**src/rtl/seq_det_pkg.sv**
```systemverilog
// Shared helpers for the programmable sequence detector: length-field sizing
// and clamping of a requested pattern length to the supported maximum.
package seq_det_pkg;

  function automatic int unsigned len_width(input int unsigned max_len);
    return $clog2(max_len + 1);
  endfunction

  function automatic int unsigned clamp_len(input int unsigned len,
                                            input int unsigned max_len);
    return (len > max_len) ? max_len : len;
  endfunction

endpackage

```
**src/rtl/seq_prefix_match.sv**
```systemverilog
// Combinational prefix search: longest pattern prefix that equals the tail of
// the history, limited by the number of valid history bits.
module seq_prefix_match
  import seq_det_pkg::*;
#(
  parameter int MAX_LEN = 8,
  parameter int LEN_W   = 4
) (
  input  logic [MAX_LEN-1:0] hist,
  input  logic [LEN_W-1:0]   fill,
  input  logic [MAX_LEN-1:0] pattern,
  input  logic [LEN_W-1:0]   len,
  output logic               full_match,
  output logic [LEN_W-1:0]   prefix_len
);

  logic [MAX_LEN-1:0] mask;
  logic [MAX_LEN-1:0] aligned;
  logic               found;

  // NOTE: every variable written here gets a default first so no path leaves
  // it unassigned, which would otherwise infer a latch.
  always_comb begin
    prefix_len = '0;
    mask       = '0;
    aligned    = '0;
    found      = 1'b0;
    // Search from the longest candidate down; the first hit is the answer.
    for (int k = MAX_LEN; k >= 1; k--) begin
      if (!found && (k <= int'(len)) && (k <= int'(fill))) begin
        mask    = {MAX_LEN{1'b1}} >> (MAX_LEN - k);
        aligned = pattern >> (int'(len) - k);
        if ((hist & mask) == (aligned & mask)) begin
          prefix_len = LEN_W'(k);
          found      = 1'b1;
        end
      end
    end
    full_match = (len != '0) && (prefix_len == len);
  end

endmodule

```
**src/rtl/seq_detector_param.sv**
```systemverilog
// Runtime-programmable serial sequence detector with overlap control,
// registered match pulse, saturating match counter and prefix-length display.
module seq_detector_param
  import seq_det_pkg::*;
#(
  parameter  int MAX_LEN = 8,
  parameter  int CNT_W   = 8,
  localparam int LEN_W   = len_width(MAX_LEN)
) (
  input  logic               clk,
  input  logic               rst,
  input  logic               din_valid,
  input  logic               din,
  input  logic               cfg_load,
  input  logic [MAX_LEN-1:0] cfg_pattern,
  input  logic [LEN_W-1:0]   cfg_len,
  input  logic               cfg_overlap,
  input  logic               cnt_clr,
  output logic               match,
  output logic [CNT_W-1:0]   match_cnt,
  output logic [LEN_W-1:0]   prefix_len
);

  logic [MAX_LEN-1:0] pattern_q;
  logic [LEN_W-1:0]   len_q;
  logic               overlap_q;

  logic [MAX_LEN-1:0] hist_q;
  logic [MAX_LEN-1:0] hist_next;
  logic [LEN_W-1:0]   fill_q;
  logic [LEN_W-1:0]   fill_next;

  logic               take;
  logic               full_match;
  logic               hit;
  logic               restart;
  logic [LEN_W-1:0]   prefix_next;

  always_comb begin
    hist_next = {hist_q[MAX_LEN-2:0], din};
    fill_next = (fill_q == LEN_W'(MAX_LEN)) ? fill_q : fill_q + LEN_W'(1);
    take      = din_valid && !cfg_load;
    hit       = take && full_match;
    // A non-overlapping match consumes its bits: start the next search empty.
    restart   = full_match && !overlap_q;
  end

  seq_prefix_match #(
    .MAX_LEN (MAX_LEN),
    .LEN_W   (LEN_W)
  ) u_prefix (
    .hist       (hist_next),
    .fill       (fill_next),
    .pattern    (pattern_q),
    .len        (len_q),
    .full_match (full_match),
    .prefix_len (prefix_next)
  );

  // NOTE: sequential state uses non-blocking assignments so every register
  // samples the pre-edge values, independent of statement order.
  // The history is reset as well, so a partial match never survives rst.
  always_ff @(posedge clk or posedge rst) begin
    if (rst) begin
      pattern_q  <= '0;
      len_q      <= '0;
      overlap_q  <= 1'b0;
      hist_q     <= '0;
      fill_q     <= '0;
      match      <= 1'b0;
      prefix_len <= '0;
    end else if (cfg_load) begin
      pattern_q  <= cfg_pattern;
      len_q      <= LEN_W'(clamp_len(32'(cfg_len), MAX_LEN));
      overlap_q  <= cfg_overlap;
      hist_q     <= '0;
      fill_q     <= '0;
      match      <= 1'b0;
      prefix_len <= '0;
    end else if (din_valid) begin
      hist_q     <= hist_next;
      fill_q     <= restart ? '0 : fill_next;
      match      <= full_match;
      prefix_len <= restart ? '0 : prefix_next;
    end else begin
      match      <= 1'b0;
    end
  end

  always_ff @(posedge clk or posedge rst) begin
    if (rst) begin
      match_cnt <= '0;
    end else if (cnt_clr) begin
      match_cnt <= '0;
    end else if (hit && (match_cnt != '1)) begin
      match_cnt <= match_cnt + CNT_W'(1);
    end
  end

endmodule
```
**config.mk**
```make
export PLATFORM = asap7
export DESIGN_NAME = seq_detector_param
export DESIGN_NICKNAME = d
export VERILOG_FILES = /design/src/rtl/seq_det_pkg.sv /design/src/rtl/seq_prefix_match.sv /design/src/rtl/seq_detector_param.sv
export SDC_FILE = /design/constraint.sdc
export NUM_CORES = 1
export LEC_CHECK = 0
export BUFFER_PORTS_ARGS = -buffer_cell BUFx3_ASAP7_75t_R
export CELL_PAD_IN_SITES_DETAIL_PLACEMENT = 1
export CELL_PAD_IN_SITES_GLOBAL_PLACEMENT = 1
export CORE_UTILIZATION = 44
export CORNER = WC
export CTS_CLUSTER_DIAMETER = 8
export DETAILED_ROUTE_END_ITERATION = 6
export PLACE_DENSITY = 0.77
export SYNTH_ARGS = -nofsm -noshare
export SYNTH_HDL_FRONTEND = slang
export SYNTH_HIERARCHICAL = 1
export SYNTH_MINIMUM_KEEP_SIZE = 0
export SYNTH_SLANG_ARGS = --single-unit
export TNS_END_PERCENT = 10
```
**constraint.sdc**
```tcl
# times in ps, capacitances in fF
create_clock -name clk -period 760 [get_ports clk]
set_input_delay 38 -clock clk [delete_from_list [all_inputs] [get_ports clk]]
set_output_delay 38 -clock clk [all_outputs]
set_load 2 [all_outputs]
```
==> results of run 1 <==
sequential cells by signal, summed over array words and instances (netlist names):
name,count
match,1
pattern_q,8
prefix_len,4
hist_q,7
len_q,4
match_cnt,8
overlap_q,1
fill_q,4
synth_stat cells, drive strengths merged:
cell type  instances
AND2              40
AND3              22
AND4              11
AND5               3
AO21              36
AO211              6
AO22              14
AO221              8
AO31               3
AO32              22
AOI21             13
AOI211             2
AOI22              4
AOI221             2
BUF               60
DFFASRHQN         37
INV               60
NAND2             29
NAND3              5
NOR2              15
NOR3               4
OA21              36
OA211             16
OA22               3
OA31               1
OA33               3
OAI21             10
OAI22              1
OR2                4
OR3               24
OR4               14
OR5                6
TIEHI              1
XNOR2             25
XOR2               7
worst min path at each step:
stage | from | to | slack [ps]
2_1_floorplan | cnt_clr | match_cnt[2]$_DFFE_PP0P_ | 29
3_3_place_gp | cnt_clr | match_cnt[7]$_DFFE_PP0P_ | 60
3_5_place_dp | cnt_clr | match_cnt[7]$_DFFE_PP0P_ | 60
4_1_cts | cfg_len[0] | len_q[0]$_DFFE_PP0P_ | 9
5_1_grt | cfg_pattern[6] | pattern_q[6]$_DFFE_PP0P_ | 7
6_report | rst | match$_DFF_PP0_ | 8
cell type report:
cell class                      instances  share of cell area [%]
Inverter                               60                    3.42
Sequential cell                        37                    17.3
Clock inverter                          1                  0.0900
Tap cell                               88                    3.17
Timing Repair Buffer                  189                    19.1
Tie cell                               37                    2.00
Multi-Input combinational cell        389                    54.0
Clock buffer                            7                   0.936
cells in the final DEF, fill, tap and decap left out, types with 5 or more instances in the layout:
cell	instances
AOI21x1	13
AO211x2	6
XNOR2x2	23
NAND3x1	5
OR5x1	6
INVx2	10
AO221x1	8
OR4x1	14
AND3x1	19
AO22x1	14
AND4x1	10
OA211x2	16
OAI21x1	10
BUFx6f	10
BUFx4	5
NAND2x1	29
INVx1	50
BUFx2	117
AND2x2	40
OR3x1	24
XOR2x2	7
BUFx3	61
TIEHIx1	37
NOR2x1	14
AO21x1	34
DFFASRHQNx1	37
AO32x1	22
OA21x2	36
metal layers:
metal | up-vias | routed length (um) | GRT usage (%)
M1 | 2259 | - | -
M5 | 0 | 15 | 1.09
M6 | 0 | 0 | 0
M4 | 19 | 136 | 2.11
M3 | 309 | 1020 | 26.1
M2 | 3344 | 672 | 24.8
M7 | - | 0 | 0
power by group through the flow:
stage	logic (mW)	registers, mW	clock network (mW)
4_1_cts	0.105	0.0349	0.0292
3_5_place_dp	0.102	0.0357	0
6_report	0.106	0.0349	0.0294
2_1_floorplan	0.0764	0.0357	0
5_1_grt	0.110	0.0351	0.0308
3_3_place_gp	0.101	0.0357	0
metrics by stage:
step	util (%)	total power [mW]	worst slack [ps]	cell area (sq um)
after global placement	54.5	0.137	-92.9	78.3
after floorplan	-	0.112	-89.8	66.7
after detailed placement	54.5	0.138	-107	78.3
final	56.4	0.171	-91.3	81.0
after CTS	56.3	0.169	-84.0	80.8
after global routing	56.4	0.176	-113	81.0
logic make-up after synthesis:
group	synth area share, %
xor+xnor	7.94
other cells	0.0673
simple gates	25.9
compound gates	33.3
flops	21.6
buf+inv	11.3
what timing repair did:
| item | in CTS | in global routing |
|---|---|---|
| setup buffers | 2 | 2 |
| hold buffers | 17 | 0 |
| hold endpoints to repair | 16 | 0 |
| setup endpoints to repair | 17 | 17 |
| pin swaps | 12 | 1 |
| resized for setup | 14 | 0 |
==> results.ini, run 1 <==
[route]
drt.antenna.violating_nets=0
via_per_inst=7.34
drt_iter0_markers=169
wl_per_cell_um=2.28
drc=0
routed_wl_um=1850
via_count=5931
first_pass_iters=3

[floorplan]
die_h_um=14.2
die_w_um=14.2
coreArea_sq_um=144
design.die.area_sq_um=200
row_count=44
boundaryPins=32
start_util_pct=45.2

[sta]
finalSetupTns_ps=-1015
hold_slack_ps=7.90
rsz0062_at_grt=true
max_freq_mhz=1170
slew_violations=0
layout_setup_ws_ps=-91.3
setup_viol=17
slew-limit-headroom_pct=20.8
min_period_ps=851
hold_viol=0
tightest_slew_ps=254
clock_skew_ps=6.91
period_share_pct=112

[grt]
grt_max_degree=41
grt_pass1_wl_um=2880
grt_usage_pct=11.3
overflow=0
grt_pass1_vias=5705

[cts]
cts.sinks=37
cts_made_buffers=5
cts_buffer_depth=2
htreeDepth=2
cts_root_buffer=BUFx4
clock_latency_ps=82
cts_tree=done
path_clk_slew_ps=37

[cells_and_area]
final.fill_count=1126
seqCellArea_sq_um=14.0
final_cells=808
multi_input_area_sq_um=43.7
drive_gt1_share_pct=49.4
syn2layout_area_growth_pct=24.6
nets=738
diodes=0

[placement]
dpl.cell_count=779
io_buffer_count=31
gp_congestion=0.610
hpwlAfterDp_um=1460

[critical_path]
slowest_delay_ps=104
critPathLaunchType=register
path_depth=16
required_ps=838
path_cells=INVx2, INVx1, BUFx6f, AND2x2, AO32x1, XOR2x2, OR4x1, OR5x1, OA21x2, AOI21x1, XNOR2x1, AND4x2, INVx2, OR5x1, OR4x1, AND3x2
startpoint=len_q[3]$_DFFE_PP0P_
crit_slowest_cell=DFFASRHQNx1
crit_type=register to register
setup.worst_path.end_class=register
critical-path-top-delay-family=simple AND/OR/NAND/NOR gates
r2r_end=match_cnt[6]$_DFFE_PP0P_
crit_arrival_ps=929
path_max_fanout=12
setup.worst_path.end=match_cnt[6]$_DFFE_PP0P_
path_buf_inv=4
reg2reg_from=len_q[3]$_DFFE_PP0P_
rrSetupSlack_ps=-91
worst_r2r_path_depth=16

[power_and_ir_drop]
p_per_area_nw_per_um2=2110
irDropWorstVdd_v=0.000751
leakage_nw=944
p_sw_mw=0.0674
intPower_mw=0.102
p_sw_share_pct=39.5
p_seq_share_pct=20.5
pwr-share-comb_pct=62.3
clkPwrFrac_pct=17.2

[run_status]
failed_checks=negative setup slack
run_status=complete, but fails checks

[yosys]
synth_seq_cells=37
syn_area_sq_um=65.0
synthTopCellsByArea=DFFASRHQNx1 22%, BUFx2 5.9%, XNOR2x2 5.7%, OA21x2 5.7%, AND2x2 5.4%
synth_top_area_cell=DFFASRHQNx1
synth_top_area_share_pct=21.6
yosysSeqAreaShare_pct=21.6
syn_inst=547
synth_cell_types=40
syn_avg_cell_area_sq_um=0.119
ys.warnings.count=33

[min_path]
hp-class=input pin to asynchronous set/reset pin

[job]
max_cap_viol_count=0

No activity file was read; power rests on OpenSTA's default activity.
==> run 2: changes to the inputs <==
- PLACE_DENSITY: 0.77 -> 0.74
- REMOVE_ABC_BUFFERS: default -> 1
- SYNTH_HIERARCHICAL: 1 -> default
- SYNTH_MINIMUM_KEEP_SIZE: 0 -> default
- clock period: 760 -> 890 ps (I/O delays scaled with it)
==> run 2 against run 1 <==
  * The flow finishes with violations (negative hold slack)
  * Clock power is 14% lower
  * Design area decreased by 12%
  * Wire length shrank 11%
  * Highest routed layer unchanged
  * Non-clock buffer count shrank 116
  * Global-route usage shrank 0.97 points
  * Count of clock-buffer cells in the layout fell by 1
  * Utilization down 6.5 points
  * First-iteration DRC count down 27%
  * Sequential power down 6.6%
  * Critical path depth decreased by 2
  * Die area fell by 0.97%
  * Largest power group unchanged
==> results.ini, run 2 <==
[yosys]
syn_avg_cell_area_sq_um=0.121
synth_top_area_cell=DFFASRHQNx1
synth_top_area_share_pct=21.8
yosysSeqAreaShare_pct=21.8
ys.warnings.count=1
ys.flop_type=DFFASRHQNx1
synthMostInstantiatedCell=INVx1
syn_area_sq_um=64.3
synthTopCellsByArea=DFFASRHQNx1 22%, XNOR2x2 7.5%, OA21x2 6.5%, NAND2x1 5.0%, AO21x1 4.9%
synth_seq_cells=37
synth.cells.most_frequent=42 x INVx1, 41 x OA21x2, 37 x DFFASRHQNx1, 37 x NAND2x1
syn_inst=530
synth_cell_types=42
synthArstFlopShare_pct=100

[cells_and_area]
final.fill_count=1039
seqCellArea_sq_um=14.0
layout_commonest_cell=OA21x2
fin_util_pct=49.8
multi_input_area_sq_um=44.4
final_cell_mix=41 x OA21x2, 40 x INVx1
reg.largest.list=match_cnt: 8 flops, pattern_q: 8 flops, hist_q: 7 flops
diodes=0
nets=616
syn2layout_area_growth_pct=11.0
drive_gt1_share_pct=39.4

[critical_path]
required_ps=946
setup.worst_path.end_class=register
crit_type=register to register
path_max_fanout=28
critPathLaunchType=register
crit_arrival_ps=919
reg2reg_from=len_q[0]$_DFFE_PP0P_
rrSetupSlack_ps=28
r2r_end=match_cnt[5]$_DFFE_PP0P_
worst_r2r_path_depth=14

[route]
wl_m4_um=118
drt.antenna.violating_nets=0
routed_wl_um=1650
drt-m2-wl_um=610
via_count=5227
highest-signal-layer=M5
first_pass_iters=4
wl_per_cell_um=2.41
drc=0
dr_wl_m3_um=884
drt_iter0_markers=124
via_per_inst=7.63

[sta]
slew-limit-headroom_pct=31.4
hold_viol=1
rsz0062_at_grt=false
period_share_pct=96.9
max_freq_mhz=1160
setup_viol=0
clock_skew_ps=4.84
tightest_slew_ps=220
min_period_ps=862
hold_slack_ps=-0.115
finalSetupTns_ps=0
slew_violations=0

[floorplan]
die_h_um=14.1
row_count=44
coreArea_sq_um=143
design.die.area_sq_um=198
die_w_um=14.1
start_util_pct=44.9
boundaryPins=32

[run_status]
run_status=complete, but fails checks
failed_checks=negative hold slack

[placement]
hpwlAfterDp_um=1290
io_buffer_count=31
gp_congestion=0.566

[cts]
path_clk_slew_ps=32
cts_tree=done
clock_latency_ps=83
cts_setup_buffers=0
cts_root_buffer=BUFx4
cts.sinks=37
cts_buffer_depth=2
cts_made_buffers=5
htreeDepth=2

[min_path]
min_to=len_q[3]$_DFFE_PP0P_
holdPathStages=3
hold_start=cfg_len[3]
hp-class=input pin to register

[power_and_ir_drop]
p_seq_share_pct=24.2
irDropWorstVdd_v=0.000537
intPower_mw=0.0781
fin_total_pwr_mw=0.135
pwr-share-comb_pct=57.0
clkPwrFrac_pct=18.8
leakage_nw=751
p_per_area_nw_per_um2=1890
p_sw_mw=0.0558
p_sw_share_pct=41.5

[grt]
grt_pass1_vias=4971
overflow=0
grt_usage_pct=10.4
grt_max_degree=35
grt_pass1_wl_um=2590

[job]
max_cap_viol_count=0

run 2: cell types whose count changed after synthesis, moves of 7 or more:
| cell | previous run | this run |
|---|---|---|
| AND2x2 | 40 | 23 |
| NOR2x1 | 15 | 24 |
| NAND2x1 | 29 | 37 |
| OA211x2 | 16 | 25 |
| INVx1 | 60 | 42 |
| OR2x2 | 4 | 17 |
| BUFx2 | 53 | 36 |
| XNOR2x2 | 23 | 30 |
run 2: worst max-delay path, stage by stage, from the launching register on:
cell,delay (ps)
DFFASRHQNx1,109
BUFx6f,56
AND2x2,58
AO221x1,56
AO221x1,62
NAND2x1,31
AND5x2,62
AND5x2,66
NOR2x1,27
NAND3x1,32
OA211x2,54
XNOR2x1,40
AND5x2,89
AO21x1,42
AND3x2,41
run 2: worst max path at each step:
stage | from | to | slack (ps) | depth (start not counted)
3_3_place_gp | len_q[1]$_DFFE_PP0P_ | match_cnt[5]$_DFFE_PP0P_ | 61 | 14
4_1_cts | len_q[0]$_DFFE_PP0P_ | match_cnt[5]$_DFFE_PP0P_ | 36 | 14
6_report | len_q[0]$_DFFE_PP0P_ | match_cnt[5]$_DFFE_PP0P_ | 28 | 14
3_5_place_dp | len_q[0]$_DFFE_PP0P_ | match_cnt[5]$_DFFE_PP0P_ | 37 | 14
5_1_grt | len_q[0]$_DFFE_PP0P_ | match_cnt[5]$_DFFE_PP0P_ | 7 | 14
2_1_floorplan | len_q[0]$_DFFE_PP0P_ | match_cnt[5]$_DFFE_PP0P_ | -214 | 13
run 2: cell families after synthesis:
family | count (synthesis) | synth area share (%)
compound gates | 180 | 32.0
xor+xnor | 35 | 8.78
buf+inv | 91 | 9.03
flops | 37 | 21.8
other cells | 1 | 0.0681
simple gates | 186 | 28.3
run 2: timing repair:
action	in CTS	in global routing
hold buffers	17	0
gates resized for setup	0	0
endpoints found under the hold margin	24	0
run 2: cell type report:
| cell class | instances | share of cell area (%) |
|---|---|---|
| timing repair buffer | 73 | 8.48 |
| inverter | 42 | 2.62 |
| sequential | 37 | 19.7 |
| clock inverter | 1 | 0.102 |
| tie | 37 | 2.27 |
| tap | 88 | 3.60 |
| multi-input combinational | 401 | 62.3 |
| clock buffer | 6 | 1.00 |
run 2: layer usage:
metal  vias up  track usage (%)
M2        2965             22.1
M7           -                0
M4          27             2.41
M5           0             2.05
M3         248             23.2
M6           0                0
M1        1987                -
run 2: stage by stage:
step           area, sq um  hold slack [ps]  instances  setup WS, ps
6_report              71.3           -0.115        685          27.5
5_1_grt               71.3             1.26        685          6.86
4_1_cts               71.3             1.16        685          35.9
3_5_place_dp          69.3             63.2        661          36.8
3_3_place_gp          69.3             61.7        661          60.7
2_1_floorplan         61.9             33.4        517          -214
run 2: power groups by stage:
stage	Sequential, mW	Clock, mW	Combinational [mW]
2_1_floorplan	0.0359	0	0.0591
3_5_place_dp	0.0334	0	0.0750
3_3_place_gp	0.0334	0	0.0743
4_1_cts	0.0327	0.0259	0.0762
6_report	0.0326	0.0253	0.0768
5_1_grt	0.0329	0.0271	0.0799
==> run 3: changes to the inputs <==
- CTS_BUF_LIST: default -> BUFx2_ASAP7_75t_R BUFx4_ASAP7_75t_R BUFx8_ASAP7_75t_R
- clock period: 890 -> 990 ps (I/O delays scaled with it)
==> run 3 against run 2 <==
  * The flow now finishes without violations
  * Register-to-register slack improved by 49 ps
  * Combinational power decreased by 13%
  * Sequential power decreased by 9.2%
  * Die area unchanged
  * Setup slack improved by 49 ps
  * First-iteration DRC count increased by 21%
  * Design area decreased by 1.7%
  * Critical endpoint unchanged
  * Largest cell class unchanged
  * Highest routed layer unchanged
==> results.ini, run 3 (synthesized netlist as in run 2, its figures left out) <==
[route]
routed_wl_um=1580
drt_iter0_markers=150
drc=0
via_count=5152
wl_m4_um=104
drt.antenna.violating_nets=0
drt-m2-wl_um=623
via_per_inst=7.68
dr_wl_m3_um=832
wl_per_cell_um=2.36
first_pass_iters=4

[grt]
overflow=0
grt_pass1_wl_um=2490
grt_usage_pct=9.82
grt_pass1_vias=4860
grt_max_degree=42

[floorplan]
coreArea_sq_um=143
row_count=44
die_h_um=14.1
start_util_pct=44.9
die_w_um=14.1
design.die.area_sq_um=198
boundaryPins=32

[cts]
htreeDepth=2
cts_tree=done
postCtsResizedCells=0
cts_setup_buffers=0
path_clk_slew_ps=34
cts_buffer_depth=2
cts_made_buffers=5
cts_root_buffer=BUFx4
cts.sinks=37
clock_latency_ps=81
cts-hold-fix-buffers=16

[sta]
slew_violations=0
finalSetupTns_ps=0
min_period_ps=913
clock_skew_ps=5.09
rsz0062_at_grt=false
slew-limit-headroom_pct=33.6
hold_slack_ps=3.84
max_freq_mhz=1100
period_share_pct=92.2
hold_viol=0
setup_viol=0
tightest_slew_ps=212

[critical_path]
crit_arrival_ps=971
required_ps=1048
cpMostUsedCell=AND5x2
crit_slowest_cell=DFFASRHQNx1
crit_type=register to register
slowest_delay_ps=98
setup.worst_path.end_class=register
path_max_fanout=40
path_cells=BUFx5, AND2x2, AO221x1, AO221x1, NAND2x1, AND5x2, AND5x2, NOR2x1, NAND3x1, OA211x2, XNOR2x1, AND5x2, AO21x1, AND3x2
critPathLaunchType=register

[placement]
io_buffer_count=31
place_area_sq_um=68.1
gp_congestion=0.568
hpwlAfterDp_um=1230

[power_and_ir_drop]
irDropWorstVdd_v=0.000529
leakage_nw=728
p_per_area_nw_per_um2=1690

[cells_and_area]
diodes=0
drive_gt1_share_pct=37.9
final_cell_mix=41 x OA21x2, 40 x INVx1, 37 x NAND2x1, 37 x DFFASRHQNx1, 37 x TIEHIx1
nets=602
fin_util_pct=49.0
layout_commonest_cell=OA21x2
finalInstanceArea_sq_um=70.1
syn2layout_area_growth_pct=9.10
reg.largest.list=match_cnt: 8 flops, pattern_q: 8 flops, hist_q: 7 flops

[job]
max_cap_viol_count=0

[min_path]
hp-class=input pin to asynchronous set/reset pin

[run_status]
run_status=complete, no violations

-- run 3: cell types whose count changed in the layout (fill, tap and decap cells not counted) --
cell	previous run	this run
BUFx8	0	1
BUFx3	32	31
INVx4	0	1
BUFx10	1	0
BUFx6f	3	1
BUFx2	37	26
INVx3	1	0
-- run 3: area by class of cell --
cell class,instances,area (sq um)
clock buffers,6,0.685
clock inverters,1,0.0875
tie cells,37,1.62
multi-input cells,401,44.4
fillers,1030,72.9
flip-flops and latches,37,14.0
well taps,88,2.57
inverters,42,1.87
repair buffers,59,4.87
-- run 3: where the power goes --
group          total (mW)  switching, mW  leakage (nW)  internal (mW)
clock              0.0217         0.0115          13.0         0.0102
sequential         0.0296        0.00388          78.3         0.0257
combinational      0.0669         0.0337           637         0.0326
-- run 3: per-layer routing --
layer	part of all wire (%)	global-route usage, %	vias to the layer above
M1	-	-	1957
M2	39	22.7	2892
M3	53	21.6	276
M4	6.6	1.66	27
M5	1.3	1.20	0
M6	0	0	0
M7	0	0	-
-- run 3: worst paths after layout --
check,start,end,slack [ps],depth (start not counted)
max reg2reg,len_q[0]$_DFFE_PP0P_,match_cnt[5]$_DFFE_PP0P_,77,14
max in group asynchronous,rst,hist_q[5]$_DFFE_PP0P_,839,4
min in group clk,cfg_len[0],len_q[0]$_DFFE_PP0P_,19,3
max,len_q[0]$_DFFE_PP0P_,match_cnt[5]$_DFFE_PP0P_,77,14
min reg2reg,prefix_len[0]$_DFFE_PP0P_,prefix_len[0]$_DFFE_PP0P_,84,1
min,rst,pattern_q[0]$_DFFE_PP0P_,4,3
-- run 3: critical path: cells and delay by family (launching register included) --
kind,cells,cell delay (ps)
buffers and inverters,1,76
AOI/OAI and AO/OA,4,238
DFF,1,98
and+or+nand+nor,8,421
xor gates and xnor gates,1,42
-- run 3: stage by stage --
step                instances  worst slack, ps  total power [mW]
floorplan                 517             -114            0.0854
global placement          647             96.8            0.0950
detailed placement        647             89.0            0.0958
CTS                       670             87.8             0.118
global route              671             62.8             0.123
finish                    671             76.9             0.118
